===== src/rtl/int_prio_pkg.sv =====
// Shared definitions for the interrupt priority encoder: line count, code width,
// controller states and a one-hot helper used to clear a granted line.
package int_prio_pkg;

  localparam int NREQ   = 8;
  localparam int CODE_W = 3;

  typedef enum logic {
    IDLE    = 1'b0,
    PRESENT = 1'b1
  } state_e;

  // One-hot mask selecting the line addressed by a grant code.
  function automatic logic [NREQ-1:0] code_onehot(input logic [CODE_W-1:0] code);
    logic [NREQ-1:0] oh;
    oh = '0;
    oh[code] = 1'b1;
    return oh;
  endfunction

endpackage


===== src/rtl/prio_enc8.sv =====
// Combinational 8:3 priority encoder; the highest set bit wins (bit 7 highest).
module prio_enc8
  import int_prio_pkg::*;
(
  input  logic [7:0]        vec_i,
  output logic [CODE_W-1:0] idx_o,
  output logic              any_o
);

  always_comb begin
    idx_o = '0;
    // Ascending scan so a later (higher) set bit overrides a lower one.
    for (int i = 0; i < 8; i++) begin
      if (vec_i[i]) idx_o = CODE_W'(i);
    end
  end

  assign any_o = |vec_i;

endmodule


===== src/rtl/int_prio_encoder.sv =====
// Edge-latched interrupt priority encoder with a valid/ack code handshake.
// Optional two-flop request synchronizer: define INT_PRIO_SYNC_EN.
module int_prio_encoder #(
  parameter int NREQ = 8
) (
  input  logic                   clk,
  input  logic                   reset,
  input  logic [NREQ-1:0]        req,
  input  logic [NREQ-1:0]        mask,
  input  logic                   ei,
  input  logic                   ack,
  output logic                   valid,
  output logic [2:0]             code,
  output logic                   gs,
  output logic [NREQ-1:0]        pend,
  output int_prio_pkg::state_e   dbg_state
);

  import int_prio_pkg::CODE_W;
  import int_prio_pkg::state_e;
  import int_prio_pkg::IDLE;
  import int_prio_pkg::PRESENT;
  import int_prio_pkg::code_onehot;

  // Handshake: valid rises with a stable code; the consumer pulses ack while
  // valid=1 and the code is retired on that edge. ack while valid=0 is ignored.

  logic [NREQ-1:0] req_s;

`ifdef INT_PRIO_SYNC_EN
  localparam logic [1:0] ARM_EDGES = 2'd3;

  logic [NREQ-1:0] sync1_q;
  logic [NREQ-1:0] sync2_q;

  always_ff @(posedge clk or posedge reset) begin
    if (reset) begin
      sync1_q <= '0;
      sync2_q <= '0;
    end else begin
      sync1_q <= req;
      sync2_q <= sync1_q;
    end
  end

  assign req_s = sync2_q;
`else
  localparam logic [1:0] ARM_EDGES = 2'd1;

  assign req_s = req;
`endif

  logic [NREQ-1:0]   prev_q;
  logic [NREQ-1:0]   pend_q;
  logic [NREQ-1:0]   pend_d;
  logic [NREQ-1:0]   rise;
  logic [NREQ-1:0]   clr;
  logic [1:0]        arm_q;
  logic              armed;
  state_e            state_q;
  logic [CODE_W-1:0] code_q;
  logic              valid_q;
  logic [CODE_W-1:0] sel_idx;
  logic              sel_any;

  // Edge detection stays off until prev_q holds a genuine sample of req_s, so
  // lines already high when reset releases are not mistaken for new edges.
  assign armed = (arm_q == ARM_EDGES);

  always_ff @(posedge clk or posedge reset) begin
    if (reset) begin
      arm_q  <= '0;
      prev_q <= '0;
    end else begin
      if (!armed) arm_q <= arm_q + 2'd1;
      prev_q <= req_s;
    end
  end

  assign rise = armed ? (req_s & ~prev_q) : '0;
  assign clr  = (state_q == PRESENT && ack) ? code_onehot(code_q) : '0;

  // A new edge on the retiring line wins over its clear.
  assign pend_d = (pend_q & ~clr) | rise;

  always_ff @(posedge clk or posedge reset) begin
    if (reset) pend_q <= '0;
    else       pend_q <= pend_d;
  end

  prio_enc8 u_enc (
    .vec_i (pend_q & mask),
    .idx_o (sel_idx),
    .any_o (sel_any)
  );

  always_ff @(posedge clk or posedge reset) begin
    if (reset) begin
      state_q <= IDLE;
      code_q  <= '0;
      valid_q <= 1'b0;
    end else begin
      case (state_q)
        IDLE: begin
          if (ei && sel_any) begin
            code_q  <= sel_idx;
            valid_q <= 1'b1;
            state_q <= PRESENT;
          end
        end
        PRESENT: begin
          if (ack) begin
            valid_q <= 1'b0;
            state_q <= IDLE;
          end
        end
        default: begin
          valid_q <= 1'b0;
          state_q <= IDLE;
        end
      endcase
    end
  end

  assign valid     = valid_q;
  assign code      = code_q;
  assign gs        = sel_any;
  assign pend      = pend_q;
  assign dbg_state = state_q;

endmodule

===== config.mk =====
export PLATFORM = asap7
export DESIGN_NAME = int_prio_encoder
export DESIGN_NICKNAME = d
export VERILOG_FILES = /design/src/rtl/int_prio_pkg.sv /design/src/rtl/prio_enc8.sv /design/src/rtl/int_prio_encoder.sv
export SDC_FILE = /design/constraint.sdc
export NUM_CORES = 1
export LEC_CHECK = 0
export ABC_AREA = 1
export BUFFER_PORTS_ARGS = -buffer_cell BUFx2_ASAP7_75t_R
export CAP_MARGIN = 15
export CORE_MARGIN = 0.5
export CORE_UTILIZATION = 35
export CORNER = BC
export DETAILED_ROUTE_END_ITERATION = 8
export PLACE_DENSITY = 0.57
export SKIP_LAST_GASP = 1
export SYNTH_ARGS = -nofsm -noshare
export SYNTH_HDL_FRONTEND = slang
export SYNTH_HIERARCHICAL = 1
export SYNTH_MINIMUM_KEEP_SIZE = 0
export SYNTH_SLANG_ARGS = --single-unit

===== constraint.sdc =====
# times in ps, capacitances in fF
create_clock -name clk -period 193 [get_ports clk]
set_input_delay 38.6 -clock clk [delete_from_list [all_inputs] [get_ports clk]]
set_output_delay 38.6 -clock clk [all_outputs]
set_load 2 [all_outputs]

==> run summary, run 1 <==
## Drt
* 1.24 um — WL per Instance
* 3 — TritonRoute pass-1 iters
* 1166 — vias after detailed routing
* 298 um — total length of routed wires
* 0 — number of design rule violations left after detail routing
* 10 — drt first-iter violations
* 0 — remaining antenna violation count
* 4.84 — Avg Vias per Cell

## Synth
* 0% — adder and majority cell fraction of the synthesized area
* 21 — count of different cell masters after synthesis
* 30.9% — area fraction in and, or, nand and nor cells after synthesis
* 110 — post-synthesis cell count
* 0.162 um^2 — post-synthesis area per instance
* DFFASRHQNx1 — post-synthesis cell type with the largest combined area
* 0% — area share of xor/xnor cells in the synthesized design
* DFFASRHQNx1, OAI21x1, NAND2x1, NAND3x1, NAND2x2 — cell types occupying the most area after synthesis
* 33 — Yosys warning count
* 23 — #FFs+latches synth
* 48.9% — share of the yosys chip area belonging to registers
* 10.9% — synthesized-area fraction occupied by ao, oa, aoi and oai cells
* simple AND/OR/NAND/NOR gates — dominant combinational cell family by area after synthesis
* 48.9% — top-area cell type share of the netlist area
* 17.8 um^2 — Cell Area, Synth

## Layout
* 51.3% — layout cell share with drive strength beyond 1
* 8.72 um^2 — sequential cell area
* 254 — number of fill cells in the layout
* 7.80 um^2 — multi-input gate area in the final layout
* 25.3 um^2 — final instance area
* 0 — antenna diode count
* 41.7% — area growth from synthesis to layout
* 210 — Post-layout nets

## Global routing
* 1214 — vias in the first global route
* 0 — total congestion overflow
* 24 — largest net degree at the start of global routing
* 1.94% — M4 track demand over resource
* 6.04% — overall global routing resource usage
* M3 — global routing's busiest layer
* 502 um — global-route wire length before repair
* 11.4% — M2 usage
* 13.3% — M3 Use GR

## Power and ir drop
* 20.6% — fraction of power consumed by the clock network
* 0.0144 uW — Lkg Pwr
* 340 uW — Internal
* 542 uW — overall power
* 21500 nW/um^2 — areal power density over the cells
* 203 uW — sw power
* 3.89 mV — worst vdd ir
* 37.4% — switching part of the total power
* 39.4% — sequential cell fraction of total power
* 39.9% — combinational cell fraction of total power

## STA
* true — setup repair after global routing missed its margin
* 10.8 ps — WHS
* 201 ps — final critical delay including setup and external delays
* 146 ps — slew at the pin closest to its max-slew limit
* 54.5% — relative slew slack
* -7.54 ps — Setup TNS Final
* 104% — final cycle utilization of the critical path
* -7.54 ps — least setup slack across all paths after layout
* 1 — final setup violation count
* 0 — final slew viol count
* 4990 MHz — fmax
* 3.77 ps — clk_skew
* 0 — final hold violations

## Setup path
* reg -> out — critical path type
* 2 — maximum fanout along the worst path
* pend[2]$_DFF_PP0_ — critical path startpoint
* output pin — crit end category
* flop — critical path launch point type
* pend[2]$_DFF_PP0_ — Reg2Reg Launch Point
* 154 ps — Required @ worst endpoint
* 162 ps — data arrival time at the worst-slack endpoint

## Die
* 66.2 um^2 — DIE AREA
* 34 — I/O pin total
* 49.7 um^2 — CORE AREA
* 35.9% — Initial Util
* 26 — std cell rows
* 8.13 um — Die X
* 8.13 um — vertical die dimension

## CTS
* 2 — deepest clock path buffer count
* 30 ps — Clk pin slew, worst setup/hold paths
* done — CTS tree
* 36 ps — worst skew pair latency
* BUFx2 — cell at the root of the clock tree
* 3 — CTS Buf Count
* 1 — H-Tree Level Count
* 23 — # clock sinks

## Place
* 0.492 — final weighted congestion in routability-driven placement
* 13.8 ps — worst slack at placement
* 33 — port buffer count
* 22.7 um^2 — post-placement cell area
* 244 um — detailed placement HPWL

## Run
* 0 — Max-Cap Viols

## Worst hold path
* req[7] — startpoint of the lowest-slack hold path
* in -> reg — type of the worst min-delay path

## Run status
* complete, but fails checks — outcome
* negative setup slack — failing checks

[power groups by stage]
| stage | clock network (uW) | logic, uW | registers (uW) |
|---|---|---|---|
| after floorplan | 0 | 139 | 216 |
| after global placement | 0 | 184 | 218 |
| after detailed placement | 0 | 184 | 218 |
| after CTS | 114 | 207 | 214 |
| after global routing | 118 | 226 | 215 |
| final | 112 | 217 | 214 |
[cell usage after synthesis (all sizes together)]
library cell  count
INV              24
DFFASRHQN        23
NAND2            20
OAI21            13
NAND3            10
AND2              8
AO21              3
NOR2              3
AND3              2
AOI21             1
BUF               1
NOR3              1
TIEHI             1
[cells by family after synthesis]
family | count (synthesis)
other | 1
AOI/OAI and AO/OA | 17
and+or+nand+nor | 44
DFF | 23
buffers and inverters | 25
[through the flow]
stage	util, %	cells
CTS	49.6	236
global placement	45.7	217
global route	50.9	241
detailed placement	45.7	217
floorplan	-	132
finish	50.9	241
[final timing paths]
| check | end | slack [ps] | depth (start not counted) |
|---|---|---|---|
| worst max-delay path | gs | -8 | 7 |
| worst min-delay path | prev_q[7]$_DFF_PP0_ | 11 | 2 |
| worst max register to register | code[2]$_DFFE_PP0P_ | 14 | 10 |
| worst min register to register | pend[1]$_DFF_PP0_ | 46 | 2 |
| max in group asynchronous | dbg_state$_DFF_PP0_ | 134 | 2 |
| min in group asynchronous | arm_q[0]$_DFFE_PP0N_ | 33 | 2 |
[registers in the layout, summed over array words and instances (netlist names)]
| name | flops |
|---|---|
| arm_q | 2 |
| dbg_state | 1 |
| valid | 1 |
| prev_q | 8 |
| pend | 8 |
| code | 3 |
[cell usage in the layout (no fill, tap or decap)]
cell type    count
AO21x2           3
INVx1            7
INVx3            5
TIEHIx1         23
NAND3x1          8
OAI21x1         13
NOR3x2           1
BUFx6f           1
BUFx3           13
AND2x4           5
AND3x4           1
BUFx2           43
INVx4            5
BUFx12           1
NOR2x2           2
AND3x1           1
INVx5            1
DFFASRHQNx1     23
NAND3x2          2
AND2x2           3
NOR2x1           1
NAND2x1         15
NAND2x2          5
AOI21x1          1
INVx2            6
[routing by layer]
layer,share of wire [%],wire length (um)
M2,35,104
M3,55,163
M4,5.0,15
M5,4.7,14
M6,0,0
M7,0,0
[area by class of cell]
cell class	instances	area share [%]
Clock buffer	4	1.79
Inverter	24	6.18
Multi-Input combinational cell	61	30.9
Sequential cell	23	34.5
Tap cell	52	6.00
Tie cell	23	3.98
Timing Repair Buffer	54	16.6
[timing repair]
item / in CTS / in global routing
setup endpoints to repair: 1 / 1
hold buffers: 8 / 0
gates resized for setup: 9 / 5
setup buffers: 7 / 5
hold endpoints to repair: 8 / 0
cloned: 0 / 0
pin swaps: 4 / 5
[critical path: stages, from the launching register on]
cell and delay, ps:
DFFASRHQNx1 47, INVx2 9, AND2x4 15, INVx2 6, NAND2x2 12, NOR3x2 11
NAND2x2 11, BUFx3 14
Power figures use the tool's default switching activity.
==> run 2, diff against run 1 <==
- CORE_UTILIZATION: 35 -> 53
- PLACE_DENSITY: 0.57 -> 0.79
==> run summary, run 2 (synthesized netlist as in run 1, its figures left out) <==
## STA
* 55.3% — relative slew slack
* 105% — final cycle utilization of the critical path
* 1 — final setup violation count
* 0 — final hold violations
* 4950 MHz — fmax
* -8.97 ps — least setup slack across all paths after layout
* 143 ps — slew at the pin closest to its max-slew limit
* 202 ps — final critical delay including setup and external delays
* true — setup repair after global routing missed its margin
* 0 — final slew viol count
* -8.97 ps — Setup TNS Final
* 10.1 ps — WHS
* 4.42 ps — clk_skew

## Place
* 207 — dpl cells
* 33 — port buffer count
* 22.4 um^2 — post-placement cell area
* 235 um — detailed placement HPWL
* 0.473 — final weighted congestion in routability-driven placement

## Run status
* negative setup slack — failing checks
* complete, but fails checks — outcome

## Layout
* 212 — Post-layout nets
* BUFx2 — most common cell after layout, fill and taps aside
* 149 — number of fill cells in the layout
* BUFx2, DFFASRHQNx1, TIEHIx1 — top library cells by usage in the layout, fill and taps aside
* 40.7% — area growth from synthesis to layout
* 233 — final instance count without filler cells
* 25.1 um^2 — final instance area
* 52.4% — layout cell share with drive strength beyond 1
* 0 — antenna diode count

## CTS
* 2 — deepest clock path buffer count
* 37 ps — worst skew pair latency
* 1 — H-Tree Level Count
* 23 — # clock sinks
* BUFx2 — cell at the root of the clock tree
* 31 ps — Clk pin slew, worst setup/hold paths
* 3 — CTS Buf Count
* done — CTS tree

## Drt
* 103 um — wire length the detailed router placed on M2
* 5.15 — Avg Vias per Cell
* 0 — number of design rule violations left after detail routing
* 1201 — vias after detailed routing
* 2 — TritonRoute pass-1 iters
* 0 — remaining antenna violation count
* 319 um — total length of routed wires
* 16 um — wire length on M4
* 178 um — M3 WL post-DR
* 1.37 um — WL per Instance
* 26 — drt first-iter violations

## Setup path
* pend[5]$_DFF_PP0_ — Reg2Reg Launch Point
* reg -> out — critical path type
* 2 — maximum fanout along the worst path
* 2 — number of buffers and inverters on the critical path
* flop — critical path launch point type
* 4 ps — slack of the worst reg-to-reg path
* 6 — number of stages on the worst setup path
* INVx3, AND2x4, NOR2x2, AND3x4, NAND2x2, BUFx3 — CP Cell Sequence
* output pin — crit end category
* 154 ps — Required @ worst endpoint
* 163 ps — data arrival time at the worst-slack endpoint
* 10 — count of cells along the worst register-to-register path
* code[2]$_DFFE_PP0P_ — endpoint of the lowest-slack register-to-register path
* DFFASRHQNx1 — slowest stage cell on the critical path
* simple AND/OR/NAND/NOR gates — cell family with most CP delay
* 50 ps — biggest cell delay along the critical path

## Worst hold path
* 2 — Worst Hold Depth
* req[0] — startpoint of the lowest-slack hold path
* in -> reg — type of the worst min-delay path
* prev_q[0]$_DFF_PP0_ — end point of the worst hold path

## Power and ir drop
* 340 uW — Internal
* 37.6% — switching part of the total power
* 39.3% — sequential cell fraction of total power
* 205 uW — sw power
* 21800 nW/um^2 — areal power density over the cells
* 546 uW — overall power
* 13.8 mV — worst vdd ir
* 40.0% — combinational cell fraction of total power
* 0.0145 uW — Lkg Pwr
* 20.7% — fraction of power consumed by the clock network

## Global routing
* 24 — largest net degree at the start of global routing
* 1207 — vias in the first global route
* 0 — total congestion overflow
* 497 um — global-route wire length before repair
* 9.18% — overall global routing resource usage

## Die
* 32.5 um^2 — CORE AREA
* 54.9% — Initial Util
* 46.2 um^2 — DIE AREA
* 6.80 um — Die X
* 6.80 um — vertical die dimension
* 21 — std cell rows
* 34 — I/O pin total

## Run
* 0 — Max-Cap Viols

-- run 2: how the worst max path moves through the flow --
stage / start / end
after floorplan: pend[2]$_DFF_PP0_ / dbg_state$_DFF_PP0_
after global placement: pend[5]$_DFF_PP0_ / dbg_state$_DFF_PP0_
after detailed placement: pend[4]$_DFF_PP0_ / code[2]$_DFFE_PP0P_
after CTS: pend[5]$_DFF_PP0_ / gs
after global routing: pend[5]$_DFF_PP0_ / gs
final: pend[5]$_DFF_PP0_ / gs
-- run 2: metal layers --
metal	part of all wire [%]	GRT usage, %	vias to the layer above
M1	-	-	469
M2	32	17.7	638
M3	56	20.9	65
M4	5.0	1.91	29
M5	6.3	4.40	0
M6	0	0	0
M7	0	0	-
-- run 2: power groups by stage --
| stage | registers, uW | clock network (uW) | logic [uW] |
|---|---|---|---|
| after floorplan | 216 | 0 | 139 |
| after global placement | 218 | 0 | 181 |
| after detailed placement | 218 | 0 | 183 |
| after CTS | 214 | 113 | 206 |
| after global routing | 216 | 117 | 227 |
| final | 215 | 113 | 218 |
-- run 2: what timing repair did --
| item | 4_1_cts | 5_1_grt |
|---|---|---|
| pin swaps | 5 | 3 |
| gates cloned | 0 | 0 |
| hold endpoints to repair | 5 | 3 |
| setup buffers | 9 | 5 |
| endpoints found under the setup margin | 1 | 6 |
| hold buffers | 5 | 3 |
| gates resized for setup | 10 | 2 |
-- run 2: layout make-up --
class | instances | area [um^2] | share of cell area (%)
sequential | 23 | 8.72 | 34.8
clock buffer | 4 | 0.452 | 1.80
tap | 42 | 1.22 | 4.89
tie | 23 | 1.01 | 4.01
multi-input combinational | 61 | 7.74 | 30.9
timing repair buffer | 56 | 4.37 | 17.5
inverter | 24 | 1.55 | 6.17
-- run 2: through the flow --
stage | setup WS (ps) | utilization [%]
2_1_floorplan | 13.5 | -
3_3_place_gp | 17.8 | 69.0
3_5_place_dp | 14.9 | 69.0
4_1_cts | -7.11 | 75.0
5_1_grt | -14.6 | 77.2
6_report | -8.97 | 77.2
-- run 2: worst register-to-register path, stage delays in order, from the launching register on --
cell and delay, ps:
DFFASRHQNx1 50, INVx3 9, AND2x4 16, NOR2x2 9, AND3x4 21, NAND2x2 10, BUFx3 13, AND3x1 19
BUFx6f 18, NAND2x2 8, OAI21x1 6
==> run 3, diff against run 2 <==
- ABC_AREA: 1 -> 0
- CORE_UTILIZATION: 53 -> 51
- PLACE_DENSITY: 0.79 -> 0.78
==> run summary, run 3 <==
## Run status
* complete, but fails checks — outcome
* negative setup slack — failing checks

## Global routing
* 0 — total congestion overflow
* 19.0% — M3 Use GR
* 467 um — global-route wire length before repair
* 24 — largest net degree at the start of global routing
* 1186 — vias in the first global route
* 1.86% — M4 track demand over resource
* M3 — global routing's busiest layer
* 8.93% — overall global routing resource usage
* 18.8% — M2 usage

## Drt
* 1.36 um — WL per Instance
* 271 um — total length of routed wires
* 2 — TritonRoute pass-1 iters
* 0 — number of design rule violations left after detail routing
* 0 — remaining antenna violation count
* 1173 — vias after detailed routing
* 6 — drt first-iter violations
* 5.89 — Avg Vias per Cell

## Layout
* 43.2% — area growth from synthesis to layout
* 199 — final instance count without filler cells
* 182 — Post-layout nets
* 46.6% — layout cell share with drive strength beyond 1
* 76.6% — core occupancy in the finished layout
* 5.04 um^2 — multi-input gate area in the final layout
* 133 — number of fill cells in the layout
* 8.72 um^2 — sequential cell area
* BUFx2 — most common cell after layout, fill and taps aside
* 0 — antenna diode count
* BUFx2, DFFASRHQNx1, TIEHIx1 — top library cells by usage in the layout, fill and taps aside

## CTS
* BUFx2 — cell at the root of the clock tree
* 2 — deepest clock path buffer count
* 1 — H-Tree Level Count
* 23 — # clock sinks
* 3 — CTS Buf Count
* done — CTS tree
* 29 ps — Clk pin slew, worst setup/hold paths
* 36 ps — worst skew pair latency

## Die
* 40.1 um^2 — DIE AREA
* 34 — I/O pin total
* 27.1 um^2 — CORE AREA
* 6.34 um — Die X
* 6.34 um — vertical die dimension
* 53.5% — Initial Util
* 19 — std cell rows

## STA
* 115% — final cycle utilization of the critical path
* 222 ps — final critical delay including setup and external delays
* 134 ps — slew at the pin closest to its max-slew limit
* true — setup repair after global routing missed its margin
* 0 — final hold violations
* 6 — final setup violation count
* 4500 MHz — fmax
* -29.0 ps — least setup slack across all paths after layout
* 3.45 ps — clk_skew
* -60.4 ps — Setup TNS Final
* 0 — final slew viol count
* 58.1% — relative slew slack

## Synth
* DFFASRHQNx1, INVx1, AND2x2 — ranking of synthesized cells by instance count
* 33 — Yosys warning count
* 14.5 um^2 — Cell Area, Synth
* 60.0% — top-area cell type share of the netlist area
* DFFASRHQNx1 — most frequently used cell type in the post-synthesis netlist
* 100% — fraction of registers with async set/reset
* DFFASRHQNx1 — top_reg_cell synth
* DFFASRHQNx1, AO32x1, OR5x1, AND2x2, INVx1 — cell types occupying the most area after synthesis
* 0.163 um^2 — post-synthesis area per instance
* 60.0% — share of the yosys chip area belonging to registers
* 89 — post-synthesis cell count
* DFFASRHQNx1 — post-synthesis cell type with the largest combined area
* 23 — #FFs+latches synth
* 20 — count of different cell masters after synthesis

## Worst hold path
* dbg_state$_DFF_PP0_ — end point of the worst hold path
* ack — startpoint of the lowest-slack hold path
* 2 — Worst Hold Depth
* in -> reg — type of the worst min-delay path

## Setup path
* 7 — count of cells along the worst register-to-register path
* 154 ps — Required @ worst endpoint
* 3 — maximum fanout along the worst path
* code[0]$_DFFE_PP0P_ — endpoint of the lowest-slack register-to-register path
* -8 ps — slack of the worst reg-to-reg path
* 183 ps — data arrival time at the worst-slack endpoint
* output pin — crit end category
* reg -> out — critical path type
* pend[5]$_DFF_PP0_ — Reg2Reg Launch Point
* flop — critical path launch point type

## Power and ir drop
* 0.0108 uW — Lkg Pwr
* 11.1 mV — worst vdd ir
* 22200 nW/um^2 — areal power density over the cells

## Place
* 33 — port buffer count
* 186 — dpl cells
* -0.441 ps — worst slack at placement
* 0.508 — final weighted congestion in routability-driven placement
* 208 um — detailed placement HPWL

## Run
* 0 — Max-Cap Viols

run 3: kinds of logic (layout without fill, tap and decap cells):
logic type             count (synthesis)  after routing  synth area share, %
AOI/OAI and AO/OA                     16             16                 12.2
DFF                                   23             23                 60.0
other                                  1             23                0.301
buffers and inverters                 19             69                 7.03
and+or+nand+nor                       30             30                 20.4
run 3: final cells by class:
type	count	area share, %
Inverter	18	4.49
Sequential cell	23	41.9
Tap cell	38	5.33
Tie cell	23	4.84
Multi-Input combinational cell	46	24.3
Timing Repair Buffer	47	17.0
Clock buffer	4	2.17
run 3: layer usage:
layer	part of all wire, %	wire length, um
M4	6.6	18
M2	34	92
M3	54	146
M7	0	0
M5	5.2	14
M6	0	0
run 3: per-stage QoR:
step | area [um^2] | total power [uW] | hold WS (ps)
finish | 20.8 | 461 | 8.67
global route | 20.8 | 473 | 8.12
CTS | 20.8 | 462 | 8.52
detailed placement | 19.7 | 351 | 40.7
global placement | 19.7 | 348 | 40.5
floorplan | 15.8 | 304 | 28.6
run 3: worst max-delay path by stage:
| stage | startpoint | to | depth (start not counted) |
|---|---|---|---|
| floorplan | pend[5]$_DFF_PP0_ | code[0]$_DFFE_PP0P_ | 6 |
| detailed placement | mask[5] | code[0]$_DFFE_PP0P_ | 6 |
| global route | pend[5]$_DFF_PP0_ | gs | 5 |
| CTS | pend[5]$_DFF_PP0_ | gs | 5 |
| global placement | mask[5] | code[1]$_DFFE_PP0P_ | 6 |
| finish | pend[5]$_DFF_PP0_ | gs | 5 |
run 3: timing repair:
action,CTS,global route
hold endpoints to repair,8,0
pin swaps,2,4
resized for setup,1,0
hold buffers,8,0
setup buffers,1,0
setup endpoints to repair,5,6
cloned,0,0
run 3: worst max-delay path: stages (launching register included):
cell	delay (ps)
DFFASRHQNx1	47
INVx2	8
AND2x4	14
OR4x2	32
OR5x1	30
BUFx3	16
run 3: report_power, final:
| part | leakage [uW] | total (uW) | switching, uW | internal, uW |
|---|---|---|---|---|
| logic | 0.00756 | 140 | 67.2 | 72.3 |
| registers | 0.00284 | 211 | 27.1 | 184 |
| clock network | 0.000359 | 111 | 54.7 | 56.3 |
